--- config.mk ---
export PLATFORM = ihp-sg13g2
export DESIGN_NAME = req_issue
export DESIGN_NICKNAME = d
export VERILOG_FILES = /design/src/rtl/req_issue.sv
export SDC_FILE = /design/constraint.sdc
export NUM_CORES = 1
export LEC_CHECK = 0
export BUFFER_PORTS_ARGS = -buffer_cell sg13g2_buf_2
export CAP_MARGIN = 10
export CORE_UTILIZATION = 48
export CTS_BUF_LIST = sg13g2_buf_8
export CTS_CLUSTER_DIAMETER = 50
export DETAILED_ROUTE_END_ITERATION = 10
export GPL_ROUTABILITY_DRIVEN = 0
export GPL_TIMING_DRIVEN = 0
export PLACE_DENSITY = 0.86
export REMOVE_ABC_BUFFERS = 1
export SYNTH_ARGS = -nofsm -noshare
export SYNTH_HDL_FRONTEND = slang
export SYNTH_SLANG_ARGS = --single-unit
export TNS_END_PERCENT = 30
--- constraint.sdc ---
create_clock -name clk -period 1.3 [get_ports clk]
set_input_delay 0.13 -clock clk [delete_from_list [all_inputs] [get_ports clk]]
set_output_delay 0.13 -clock clk [all_outputs]
set_load 0.02 [all_outputs]
--- src/rtl/req_issue.sv ---
// Credit-gated request issuer: pops a show-ahead FIFO into a single-entry
// downstream request register, tracking credits, accepted count and flush.
module req_issue #(
    parameter int DATA_WIDTH = 8,
    parameter int MAX_CREDIT = 4
) (
    input  logic                  clk,
    input  logic                  rst_n,
    input  logic                  fifo_empty_i,
    input  logic [DATA_WIDTH-1:0] fifo_rdata_i,
    output logic                  fifo_read_en_o,
    input  logic                  flush_i,
    output logic                  req_valid_o,
    input  logic                  req_ready_i,
    output logic [DATA_WIDTH-1:0] req_data_o,
    input  logic                  resp_done_i,
    output logic [2:0]            credit_o,
    output logic [15:0]           issued_cnt_o,
    output logic [1:0]            state_o,
    output logic                  err_o
);

    typedef enum logic [1:0] {
        S_IDLE      = 2'd0,
        S_ISSUE     = 2'd1,
        S_CRED_WAIT = 2'd2,
        S_FLUSH     = 2'd3
    } state_t;

    localparam logic [2:0] MAX_C = 3'(MAX_CREDIT);

    state_t                  r_state;
    state_t                  w_state_next;
    logic [2:0]              r_credit;
    logic [2:0]              w_credit_next;
    logic                    r_valid;
    logic [DATA_WIDTH-1:0]   r_data;
    logic [15:0]             r_cnt;
    logic                    r_err;

    logic w_pop;
    logic w_discard;
    logic w_hs;
    logic w_overflow;

    // A pop may only refill the request slot if it is empty or being accepted now.
    assign w_pop = !fifo_empty_i && (r_credit != 3'd0) && !flush_i &&
                   (!r_valid || req_ready_i) &&
                   ((r_state == S_IDLE) || (r_state == S_ISSUE));
    assign w_discard  = (r_state == S_FLUSH) && !fifo_empty_i;
    assign w_hs       = r_valid && req_ready_i;
    assign w_overflow = resp_done_i && !w_pop && (r_credit == MAX_C);

    assign fifo_read_en_o = rst_n && (w_pop || w_discard);
    assign req_valid_o    = r_valid;
    assign req_data_o     = r_data;
    assign credit_o       = r_credit;
    assign issued_cnt_o   = r_cnt;
    assign state_o        = r_state;
    assign err_o          = r_err;

    always_comb begin
        w_credit_next = r_credit;
        if (w_pop && !resp_done_i) begin
            w_credit_next = r_credit - 3'd1;
        end else if (resp_done_i && !w_pop && !w_overflow) begin
            w_credit_next = r_credit + 3'd1;
        end
    end

    always_comb begin
        w_state_next = r_state;
        if (flush_i) begin
            w_state_next = S_FLUSH;
        end else begin
            case (r_state)
                S_IDLE: begin
                    if (!fifo_empty_i) w_state_next = S_ISSUE;
                end
                S_ISSUE: begin
                    if (!fifo_empty_i && (r_credit == 3'd0)) w_state_next = S_CRED_WAIT;
                    else if (fifo_empty_i && !r_valid)      w_state_next = S_IDLE;
                end
                // Leave as soon as a credit is coming back so the next pop is not delayed.
                S_CRED_WAIT: begin
                    if (w_credit_next != 3'd0) w_state_next = S_ISSUE;
                end
                default: begin
                    w_state_next = S_IDLE;
                end
            endcase
        end
    end

    always_ff @(posedge clk or negedge rst_n) begin
        if (!rst_n) begin
            r_state  <= S_IDLE;
            r_credit <= MAX_C;
            r_valid  <= 1'b0;
            r_data   <= '0;
            r_cnt    <= 16'd0;
            r_err    <= 1'b0;
        end else begin
            r_state  <= w_state_next;
            r_credit <= w_credit_next;
            if (w_pop) begin
                r_valid <= 1'b1;
                r_data  <= fifo_rdata_i;
            end else if (w_hs) begin
                r_valid <= 1'b0;
            end
            if (w_hs)       r_cnt <= r_cnt + 16'd1;
            if (w_overflow) r_err <= 1'b1;
        end
    end

endmodule

# Word level (Yosys, flattened, before mapping)
# Index checks and enable logic that the tools add are counted.
[totals]
register_bits = 31
inputBits = 14
[classes]
addsub = 3
eq_ne = 7
mux = 10
n_reduce_logical = 28
[op_table]
columns = ["op", "n"]
rows = [
  ["16-bit by 1-bit adder with 16-bit output, second input constant", 1],
  ["1-bit logical AND", 13],
  ["2-bit two-way mux", 5],
  ["1-bit logical NOT", 6],
  ["3-bit two-way mux", 2],
  ["3-bit inequality test, second input constant", 2],
  ["2-bit case mux with 3 select lines", 1],
  ["3-bit nonzero test", 2],
  ["2-bit equality test, second input constant", 2],
  ["4-bit by 2-bit inequality test with 1-bit output, second input constant", 1],
  ["3-bit by 1-bit adder with 3-bit output, second input constant", 1],
  ["3-bit equality test, second input constant", 1],
  ["3-bit logical NOT", 1],
  ["1-bit logical OR", 3],
  ["3-bit AND reduction", 1],
  ["3-bit by 1-bit subtractor with 3-bit output, second input constant", 1],
  ["2-bit by 1-bit equality test with 1-bit output, second input constant", 1],
  ["2-bit logical NOT", 1],
  ["1-bit two-way mux", 2],
  ["2-bit nonzero test", 1],
]

# Longest topological paths before layout
# Gate-level depths: netlist of the first run.
[depth]
word_depth = 16
depth_mapped = 6

# Least setup slack after synthesis of the first run
# Ideal clock, no wire load.
[synth_timing]
path_type = "register to register"
from = "register r_valid (netlist: req_valid_o)"
to = "register r_cnt[11] (netlist: issued_cnt_o[11])"
arrival_ns = 1.132
required_ns = 1.175
slack_ns = 0.044
stages_incl_launch_ff = 5
path_buffers = 0
cell_sequence = "dfrbpq_1 -> nand4_1 -> nor4_2 -> nand4_1 -> xnor2_1"
[synth_between]
elab_chain_len = 1
[synth_lines]
columns = ["element", "line", "rtl"]
rows = [
  ["from (decl)", "36", "logic r_valid;"],
  ["from (signal assigned)", "99", "r_valid <= 1'b0;"],
  ["from (signal assigned)", "107", "r_valid <= 1'b1;"],
  ["from (signal assigned)", "110", "r_valid <= 1'b0;"],
  ["1-bit logical AND", "51", "assign w_hs = r_valid && req_ready_i;"],
  ["to (signal assigned)", "112", "if (w_hs) r_cnt <= r_cnt + 16'd1;"],
  ["to (decl)", "38", "logic [15:0] r_cnt;"],
]
# No other way between the ends.
# A chain may end at the register's enable or synchronous reset.

# Worst setup path after layout of the first run
# Ends and elaborated chain as after synthesis.

==> results.md, run 1 <==
- Signal routing reaches up to Metal5.
- After detailed routing, the average wire length per cell comes to approximately 26 um.
- On the worst path, the slowest cell contributes a delay of about 250 ps.
- The horizontal die dimension is between 100 and 150 um.
- The starting density of the core is about half.
- The clock passes through at most 2 buffers.
- The final number of max-transition violations came to 0.
- The signal on the critical path passes through nand4_1 -> buf_4 -> nor4_2 -> buf_2 -> nand4_1 -> xnor2_1.
- The floorplan die height is roughly 110 um.
- The clock reaches the later pin of the worst-skew pair after 160 ps.
- The worst min-delay path class is in -> reg.
- Dividing the detail-routed via count by the number of cells gives about 6.1.
- The initial DRC count is 76.
- The first global-routing pass estimated approximately 8.2 mm of wire.
- The maximum resistive drop on vdd is ~0.0028 V.
- The synthesized flop and latch total is 31.
- The biggest fanout along the worst timing path is 7.
- The number of placed I/O pins is 46.
- The worst slack at placement is -140 ps.
- STA classifies the critical path startpoint as a flop.
- Setup repair after global routing left no endpoint under its margin.
- The arrival time reported for the critical path endpoint is 1220 ps.
- In this run, CTS created clock tree buffers numbering 9.
- The via count of the first global-routing pass is ~1200.
- The Metal4 wire length is between 200 and 250 um.
- The max-capacitance violation count is 0.
- STA classifies the critical path endpoint as a flop.
- In this run the remaining antenna-violating nets after routing total 0.
- Across the placement rows, the number of tap cells is 0.
- The start-to-end type of the worst setup path is reg -> reg.
- The maximum frequency from static timing analysis is around 850 MHz.
- Setup total negative slack on the finished layout was measured at 0 ps.
- In the synthesized netlist, the number of instances is approximately 130.
- The quantity of I/O buffers inserted on ports is 45.
- The number of antenna violations at the first check in global routing was 0.
- Entering global routing, the biggest net connects 9 pins.
- The standby leakage power is 144 nW.
- The length of routed wiring on Metal2 is approximately 2.8 mm.
- The total area inside the core boundary comes to about 5200 um^2.
- Clock tree synthesis found a total of 31 sinks.
- The sequential fraction of the synthesis area is about 59%.
- The area growth from synthesis to layout is 27.8%.
- Row generation in the floorplan step produced 19 rows.
- Setup violations remaining at the end of the flow were counted as 0.
- The clock-pin slew on the worst setup and hold paths is 20 ps.
- The total inserted antenna cells is 0.
- The first detailed-routing pass took 4 iterations.
- The yosys synthesis warning count is 1.
- The number of vias after detailed routing is around 1200.
- The headroom to the max-slew limit is slightly above 90%.
- After detailed routing, the total wire length is 5.12 mm.
- The data required time at the worst endpoint is about 1300 ps.
- Summing every instance area after synthesis gives approximately 2600 um^2.
- Dividing the synthesized area by the synthesized cell count gives 20.0 um^2.
- Setup slack closes at 118 ps.
- The number of hold-slack violations in the final timing report is 0.
- The final worst-path cycle share is 91.0%.
- The count of nets after finishing is 210.
- The run finished with clean final reports.
- In this run the clock root is driven by a sg13g2_buf_8.
- The ratio of total power to cell area is around 990 nW/um^2.
- The floorplan step defined a die boundary enclosing 11700 um^2.
- TritonCTS built the clock tree.
- The routed design could run at a clock period as short as around 1200 ps.
- In the final layout, the share of cells above drive strength 1 is ~30%.
- The HPWL after detailed placement is around 4.1 mm.
- The max-fanout violation count is 0.
- The DRC violation count after routing is 0.
- Global routing used ~6.2% of the available tracks.
- The H-tree was split into 3 levels.
- The global-route congestion overflow total is 0.
- The count of distinct cell types in the synthesized netlist is 24.
- The post-route clock skew is roughly 1.4 ps.
- At the pin with the least slew margin, the transition time is between 200 and 250 ps.
- The sum of Metal3 wire segment lengths after detailed routing is 2.15 mm.
- In this design, the critical path's most frequently occurring cell is sg13g2_nand4_1.
- The cell with the biggest individual delay on the critical path is sg13g2_dfrbpq_1.
==> cells by family (layout without fill, tap and decap cells) <==
logic type | Yosys count | count (layout) | synth area share [%]
mux | 8 | 8 | 5.63
buf+inv | 10 | 76 | 2.32
flops | 31 | 31 | 58.9
simple gates | 49 | 49 | 18.0
compound gates | 14 | 14 | 5.56
xor+xnor | 17 | 17 | 9.57
==> worst paths after layout <==
kind	start	endpoint	slack [ps]	depth (start not counted)
min reg2reg	issued_cnt_o[15]	issued_cnt_o[15]	280	1
min in group asynchronous	rst_n	issued_cnt_o[7]	310	2
min	fifo_rdata_i[0]	req_data_o[0]	160	2
max in group asynchronous	rst_n	issued_cnt_o[0]	700	3
max	req_valid_o	issued_cnt_o[11]	120	6
max reg2reg	req_valid_o	issued_cnt_o[11]	120	6
==> worst max-delay path, delay by kind of cell (launching register included) <==
kind / cells / cell delay [ps]
xor+xnor: 1 / 120
simple gates: 3 / 410
flops: 1 / 250
buf+inv: 2 / 270
==> cell usage after synthesis <==
library cell     number  area share (%)
sg13g2_mux2_1         8             5.6
sg13g2_nand2_1        9             2.5
sg13g2_nand3_1       10             3.5
sg13g2_nor4_2         1            0.84
sg13g2_nand2b_1       3             1.1
sg13g2_nor3_1         4             1.4
sg13g2_nor4_1         1            0.42
sg13g2_inv_1          7             1.5
sg13g2_and4_1         1            0.56
sg13g2_a21oi_1        2            0.70
sg13g2_o21ai_1        7             2.5
sg13g2_buf_1          3            0.84
sg13g2_and2_1         2            0.70
sg13g2_xor2_1         2             1.1
sg13g2_or2_1          1            0.35
sg13g2_a22oi_1        3             1.3
sg13g2_dfrbpq_1      31              59
sg13g2_nor2b_1        4             1.4
sg13g2_or4_1          1            0.56
sg13g2_or3_1          2            0.99
sg13g2_xnor2_1       15             8.4
sg13g2_a221oi_1       2             1.1
sg13g2_nand4_1        6             2.5
sg13g2_nor2_1         4             1.1
==> cell type report <==
type                            count  area, um^2
Inverter                            7        38.1
Timing Repair Buffer               59         521
Clock inverter                      1        5.44
Multi-Input combinational cell     88        1000
Clock buffer                        9         212
Fill cell                         270        1950
Sequential cell                    31        1520
==> layer usage <==
metal	track usage, %	vias up
Metal5	0	-
Metal4	0.122	2
Metal3	8.72	43
Metal2	17.3	540
Metal1	-	611
==> per-stage QoR <==
step	instances	total power [W]	utilization (%)	instance area [um^2]	hold WS (ps)
after CTS	195	0.00327	62.8	3290	157
after global routing	195	0.00338	62.9	3290	158
after floorplan	126	0.00216	-	2560	227
final	195	0.00325	62.9	3290	161
after detailed placement	180	0.00250	57.8	3030	273
after global placement	171	0.00244	56.6	2960	271
==> where the power goes <==
group | internal, W | switching (W) | total, W
sequential | 0.00162 | 0.000122 | 0.00175
clock | 0.000508 | 0.000250 | 0.000759
combinational | 0.000323 | 0.000420 | 0.000743
==> placed cells by master (no fill, tap or decap), types with 3 or more instances in the layout <==
cell type,netlist,final
sg13g2_o21ai_1,7,7
sg13g2_nor2_1,4,4
sg13g2_inv_1,7,8
sg13g2_nand3_1,10,10
sg13g2_buf_8,0,9
sg13g2_buf_1,3,11
sg13g2_nor3_1,4,4
sg13g2_nor2b_1,4,4
sg13g2_xnor2_1,15,15
sg13g2_buf_2,0,47
sg13g2_nand2_1,9,9
sg13g2_nand2b_1,3,3
sg13g2_nand4_1,6,6
sg13g2_dfrbpq_1,31,31
sg13g2_mux2_1,8,8
sg13g2_a22oi_1,3,3
==> state kept, by name, summed over array words and instances, names as in the netlist <==
| name | flops |
|---|---|
| req_data_o | 8 |
| credit_o | 3 |
| issued_cnt_o | 16 |
| req_valid_o | 1 |
| state_o | 2 |
| err_o | 1 |
==> what timing repair did <==
| action | CTS | global route |
|---|---|---|
| gates resized for setup | 0 | 1 |
| setup endpoints to repair | 8 | 7 |
| pin swaps | 2 | 0 |
| setup buffers | 5 | 0 |
| hold buffers | 0 | 0 |
Note: power is estimated with default switching activity, not from simulation.
==> inputs of run 2 (changes only) <==
--- a/config.mk
+++ b/config.mk
@@ -5,6 +5,7 @@
 export SDC_FILE = /design/constraint.sdc
 export NUM_CORES = 1
 export LEC_CHECK = 0
+export ABC_AREA = 1
 export BUFFER_PORTS_ARGS = -buffer_cell sg13g2_buf_2
 export CAP_MARGIN = 10
 export CORE_UTILIZATION = 48
==> results.md, run 2 <==
- The portion of total power attributed to the clock network is between 20% and 30%.
- After synthesis, the most frequently instantiated cells are sg13g2_dfrbpq_1 (31), sg13g2_inv_1 (18), sg13g2_nand2_1 (18), sg13g2_nand3_1 (11), sg13g2_nor2_1 (10).
- The area growth from synthesis to layout is 35.1%.
- Global routing consumed, on the Metal3 layer, 7.84% of the routing resources.
- The number of buffers between clock root and the deepest sink is 2.
- The internal power is about 0.0025 W.
- From left edge to right edge, the die measures around 110 um.
- Global routing used ~20% of the available Metal2 tracks.
- The most common cell in the netlist is sg13g2_dfrbpq_1.
- The flow inserted 0 tap cells.
- The die is between 100 and 150 um tall.
- Setup repair after global routing could not meet its margin everywhere.
- The maximum resistive drop on vdd is about 0.007 V.
- In the layout the commonest cells are sg13g2_buf_2 (49), sg13g2_buf_1 (25), sg13g2_dfrbpq_1 (23).
- The DRC violation count after routing is 0.
- The cell count after synthesis is 140.
- The total number of clock tree sinks is 31.
- The clock-pin slew on the worst setup and hold paths is around 30 ps.
- The root buffer cell chosen for the clock tree is sg13g2_buf_8.
- Combinational logic is responsible for approximately a quarter of the overall power.
- The synthesized netlist occupies a cell area of around 2600 um^2.
- The pin count of the biggest net entering global routing is 9.
- The sequential fraction of the synthesis area is 59.1%.
- The sum of negative setup slack is 0 ps.
- In this run, distinct cell masters in the synthesized netlist total 20.
- The detailed-placement wirelength estimate is around 4 mm.
- The final number of max-transition violations is 0.
- The final non-filler cell total is approximately 220.
- The switching power share of the total is between 20% and 30%.
- The filler cell count in the final layout is roughly 210.
- The critical path goes through nand2_2 -> inv_4 -> nand4_1 -> nor3_2 -> nand4_1 -> buf_1 -> buf_1 -> buf_2 -> xnor2_1.
- The max-fanout violation count was 0.
- The register with the most flip-flops in the layout has 16 of them.
- The run finished with clean final reports.
- The biggest fanout along the worst timing path is 4.
- The average cell area after synthesis is approximately 18 um^2.
- The number of hold-slack violations in the final timing report came to 0.
- The global-route congestion overflow total is 0.
- In this run, the number of DRC markers left after iteration 0 of detailed routing was 105.
- The share of the synthesized area in the top cell type is about three fifths.
- Summed over all nets, the switching power comes to 0.000822 W.
- For this run, the number of Yosys warnings is 1.
- The number of placed I/O pins is 46.
- The max-capacitance violation count is 0.
- Power spread over the standard cell area amounts to roughly 960 nW/um^2.
- The library cell occupying the most area in the post-synthesis netlist is sg13g2_dfrbpq_1.
- The register-to-register setup slack is about 24 ps.
- The clock latency on the worst-skew pair is 160 ps.
- The final layout contains 239 nets.
- After global routing, the most crowded layer is Metal2.
- Per report_power, the sequential group accounts for a little over half of the total.
- The worst min-delay path class is in -> reg.
- The fraction of final layout cells with drive strength greater than 1 is a little under two fifths.
- Static timing analysis puts the maximum clock frequency at 784 MHz.
- The largest single stage delay on the critical path is around 190 ps.
- The number of antenna diodes in the final layout is 0.
- The per-cell via count in the routed design is around 5.5.
- The most used flip-flop cell after synthesis is sg13g2_dfrbpq_1.
- TritonCTS built the clock tree.
- The number of antenna violations at the first check in global routing is 0.
- The hold-fix buffer count after cts is 0.
- The placement row count is 18.
- The number of vias after detailed routing is approximately 1200.
- STA classifies the critical path endpoint as a flop.
- The post-route clock skew is around 2.6 ps.
- The first-pass iteration count of the detailed router is 4.
- The global-route Metal4 utilization is 0%.
- The starting density of the core is 52.1%.
- The via count of the first global-routing pass is between 1000 and 1500.
- The final worst-path cycle share is between 90% and 100%.
- The core region is ~4900 um^2.
- The analysis attributes to cell leakage a power of 120 nW.
- The cell with the biggest individual delay on the critical path is sg13g2_dfrbpq_2.
- The final layout contains routed wiring with a total length of approximately 5.3 mm.
- Buffers placed on the I/O ports in this run total between 40 and 50.
- At the pin with the least slew margin, the transition time is between 200 and 250 ps.
- Summing all non-filler instances in the final layout gives an area of between 3000 and 4000 um^2.
- The wire length of the first global-routing pass is slightly above 8 mm.
- Data on the critical path arrives at its endpoint at 1320 ps.
- Yosys attributes the largest share of cell area to sg13g2_dfrbpq_1 (59%), sg13g2_mux2_1 (5.6%), sg13g2_nand2_1 (5.1%), sg13g2_xnor2_1 (5.1%), sg13g2_nand3_1 (3.9%).
- Across every metal layer, demand over resource in global routing totals approximately 6.5%.
- The headroom to the max-slew limit is 91.0%.
- The startpoint kind of the worst setup timing path is a flop.
- The cell area after placement is ~3000 um^2.
- After detailed routing, the average wire length per cell comes to around 24 um.
- Leaving out fill and tap cells, the most frequent cell in the layout is sg13g2_buf_2.
- The clock period could shrink to approximately 1300 ps.
- The floorplan die area is about 12000 um^2.
- The total power is around 0.0033 W.
- The maximum level of the CTS H-tree is 3.
- Including well taps, the total number of placed cells is roughly 190.
- The number of buffers created by CTS is 9.
- The synthesized flop and latch total is 31.
- The count of nets left with antenna violations once routing finished came out at 0.
- The data required time at the worst endpoint is about 1300 ps.
- Setup violations remaining at the end of the flow were counted as 0.
- The final worst hold slack is ~160 ps.
- The start-to-end type of the worst setup path is reg -> reg.
## run 2: routing by layer
layer	wire length (um)	vias to the layer above	part of all wire (%)
Metal3	1810	30	34
Metal1	-	644	-
Metal5	0	-	0
Metal4	261	0	4.9
Metal2	3270	555	61
## run 2: cells by family after synthesis
kind of cell    share of synthesized area, %
compound gates                          2.47
xor+xnor                                6.77
buf+inv                                 5.08
flops                                   59.1
mux                                     5.65
simple gates                            21.0
## run 2: per-stage QoR
step	util [%]	worst slack [ps]
floorplan	-	-128
global placement	60.3	-259
detailed placement	61.3	-264
CTS	68.5	-21.1
global route	70.4	-89.8
finish	70.4	24.0
## run 2: area by class of cell
cell class | instances | area [um^2] | share of cell area [%]
multi-input cells | 87 | 947 | 27.3
clock buffers | 9 | 212 | 6.11
repair buffers | 75 | 650 | 18.7
inverters | 21 | 125 | 3.61
flip-flops and latches | 31 | 1530 | 44.1
clock inverters | 1 | 5.44 | 0.157
## run 2: what timing repair did
item | in CTS | in global routing
setup buffers | 15 | 9
pin swaps | 8 | 12
endpoints found under the setup margin | 8 | 10
gates resized for setup | 10 | 12
hold endpoints to repair | 0 | 0
cloned | 0 | 0
## run 2: path summary, 6_finish.rpt
path / cells past startpoint / to / startpoint
min: 2 / req_data_o[3] / fifo_rdata_i[3]
min in group asynchronous: 2 / req_data_o[1] / rst_n
max in group asynchronous: 4 / req_data_o[6] / rst_n
max reg2reg: 9 / issued_cnt_o[11] / req_valid_o
max: 9 / issued_cnt_o[11] / req_valid_o
min reg2reg: 1 / issued_cnt_o[15] / issued_cnt_o[15]
## run 2: power groups by stage
stage               registers [W]  clock network [W]  logic [W]
floorplan                 0.00188                  0   0.000266
global placement          0.00176                  0   0.000660
detailed placement        0.00178                  0   0.000697
CTS                       0.00176           0.000774   0.000764
global route              0.00179           0.000816   0.000864
finish                    0.00176           0.000766   0.000793
## run 2: critical path, delay by kind of cell (launching register included)
| family | cells | cell delay [ps] |
|---|---|---|
| and+or+nand+nor | 4 | 560 |
| DFF | 1 | 190 |
| xor gates and xnor gates | 1 | 80 |
| buffers and inverters | 4 | 300 |
==> inputs of run 3 (changes only) <==
--- a/config.mk
+++ b/config.mk
@@ -15,7 +15,6 @@
 export GPL_ROUTABILITY_DRIVEN = 0
 export GPL_TIMING_DRIVEN = 0
 export PLACE_DENSITY = 0.86
-export REMOVE_ABC_BUFFERS = 1
 export SYNTH_ARGS = -nofsm -noshare
 export SYNTH_HDL_FRONTEND = slang
 export SYNTH_SLANG_ARGS = --single-unit
==> results.md, run 3 (synthesis results as in run 2) <==
- The floorplan die height is around 110 um.
- At the pin with the least slew margin, the transition time is 218 ps.
- The number of hold-slack violations in the final timing report is 0.
- For this run, the top clock speed supported by timing is approximately 810 MHz.
- Data on the critical path is required at its endpoint by ~1400 ps.
- The post-route clock skew is ~2.9 ps.
- The root buffer cell chosen for the clock tree is sg13g2_buf_8.
- For this design the top-level I/O count stands at 46.
- The global-route congestion overflow total is 0.
- The filler cell count in the final layout is about 220.
- The number of antenna violations at the first check in global routing was 0.
- Counting every net in the synthesized netlist gives 154.
- The sum of negative setup slack is 0 ps.
- The flow ran to the end, and the final reports show no timing, DRC or antenna violations.
- The biggest fanout along the worst timing path is 4.
- The clock passes through at most 2 buffers.
- Dividing the final minimum period by the clock period gives between 90% and 100%.
- The clock latency on the worst-skew pair is 170 ps.
- The worst register-to-register path begins at issued_cnt_o[3].
- For this design, the CTS-stage hold fixing added 0 buffers.
- After detailed routing, the number of vias per cell comes to approximately 5.5.
- The most frequent standard cell in the layout excluding fill and tap cells is sg13g2_buf_2.
- The register with the most flip-flops in the layout has 16 of them.
- The start-to-end type of the worst setup path is reg -> reg.
- The initial DRC count is 74.
- In the layout the commonest cells are sg13g2_buf_2 (48), sg13g2_dfrbpq_1 (25), sg13g2_buf_1 (23).
- The clock period minus worst slack is ~1200 ps.
- The register-to-register setup slack is between 60 and 70 ps.
- The worst path buffer plus inverter count is 2.
- The final layout contains between 200 and 250 nets.
- The initial utilization of the core area, before any placement, comes to roughly 52%.
- The startpoint kind of the worst setup timing path is a flop.
- Clock tree synthesis found a total of 31 sinks.
- The initialized floorplan defines 18 standard-cell rows.
- Input and output buffers added on the ports amount to 45.
- The headroom to the max-slew limit is approximately nine tenths.
- The clock-pin slew on the worst setup and hold paths is 20 ps.
- The largest stage delay on the critical path is between 150 and 200 ps.
- TritonCTS built the clock tree.
- The worst setup path startpoint is issued_cnt_o[3].
- The floorplan die area is 11700 um^2.
- The max-fanout violation count is 0.
- The DRC violation count after routing is 0.
- The startpoint identified for the worst hold timing path is fifo_rdata_i[0].
- Relative to the synthesized area, the layout overhead comes to 34.8%.
- The total global routing track utilization is under 10%.
- The pre-antenna-repair detailed-routing pass consisted of 4 iterations.
- The standby leakage power is between 100 and 150 nW.
- The top cell family by delay on the critical path is simple AND/OR/NAND/NOR gates.
- The average detailed-routed wire length per instance is ~23 um.
- For this design, the slowest cell found on the critical path is sg13g2_dfrbpq_2.
- The tightest min-delay check is of the in -> reg type.
- The ratio of total power to cell area is approximately 950 nW/um^2.
- The repair_antennas step left the layout with diodes totalling 0.
- After detailed routing, the total wire length is between 5 and 6 mm.
- Buffers inserted during clock tree synthesis total 9.
- Max-cap violations in this run came to 0.
- The floorplan step set the die width to between 100 and 150 um.
- The final number of max-transition violations was 0.
- The wire length of the first global-routing pass is 8.03 mm.
- The maximum resistive drop on vdd is approximately 0.0082 V.
- The fraction of final layout cells with drive strength greater than 1 is roughly two fifths.
- The final count of negative-setup-slack endpoints is 0.
- At the worst endpoint, the arrival time is approximately 1300 ps.
- Walking the worst path, the cells encountered are inv_4 -> nor3_2 -> nand4_1 -> nor3_2 -> nand4_1 -> buf_2 -> nor3_2 -> nand2_1 -> nand2_1 -> nand2_1.
- Setup repair after global routing could not meet its margin everywhere.
- Once detailed placement completed, the half-perimeter wirelength came to 3.83 mm.
- The routed layout has roughly 1200 vias.
- Entering global routing, the biggest net connects 9 pins.
- The via count of the first global-routing pass was about 1200.
- The maximum level of the CTS H-tree is 3.
- The number of well-tap cells placed is 0.
- Measured on the finished design, the core utilization comes to 70.3%.
- The region available for standard cell placement spans 4930 um^2.
- Once detail routing completed, the nets flagged for antenna violations numbered 0.
- The element type at the critical path end is a flop.
[run 3: cell types whose count changed in the layout (fill, tap and decap cells not counted), moves of 2 or more]
cell	change
sg13g2_nand2_2	+3
sg13g2_dfrbpq_2	-2
sg13g2_dfrbpq_1	+2
sg13g2_nand2_1	-3
sg13g2_buf_1	-2
[run 3: metrics by stage]
| stage | setup slack, ps | hold WS (ps) | instance area, um^2 | instances | total power (W) |
|---|---|---|---|---|---|
| after global routing | -41.2 | 151 | 3470 | 221 | 0.00346 |
| after global placement | -80.0 | 272 | 2980 | 185 | 0.00242 |
| after floorplan | -35.3 | 227 | 2570 | 140 | 0.00215 |
| after CTS | 1.32 | 151 | 3360 | 213 | 0.00330 |
| after detailed placement | -179 | 272 | 3020 | 191 | 0.00247 |
| final | 60.7 | 158 | 3470 | 221 | 0.00331 |
[run 3: layout make-up]
class	instances	area (um^2)	area share (%)
Buffer	1	9.07	0.262
Clock inverter	1	5.44	0.157
Sequential cell	31	1530	44.1
Timing Repair Buffer	71	617	17.8
Clock buffer	9	212	6.13
Inverter	21	131	3.77
Multi-Input combinational cell	87	962	27.7
[run 3: worst paths after layout]
check                           cells past startpoint          endpoint
worst max-delay path                               10  issued_cnt_o[14]
worst min-delay path                                2     req_data_o[0]
worst max register to register                     10  issued_cnt_o[14]
worst min register to register                      1  issued_cnt_o[15]
max in group asynchronous                           4     req_data_o[5]
min in group asynchronous                           2   issued_cnt_o[9]
[run 3: power by group]
group / switching, W / total (W) / internal, W
clock network: 0.000259 / 0.000767 / 0.000508
logic: 0.000442 / 0.000778 / 0.000335
registers: 0.000120 / 0.00176 / 0.00164
total: 0.000821 / 0.00331 / 0.00249
[run 3: what timing repair did]
action / 4_1_cts / 5_1_grt
pin swaps: 7 / 11
setup buffers: 12 / 8
resized for setup: 10 / 14
setup endpoints to repair: 13 / 7
[run 3: metal layers]
layer | wire length [um] | part of all wire [%] | GRT usage [%]
Metal2 | 2670 | 53 | 16.3
Metal3 | 2200 | 44 | 9.97
Metal4 | 178 | 3.5 | 0
Metal5 | 0 | 0 | 0
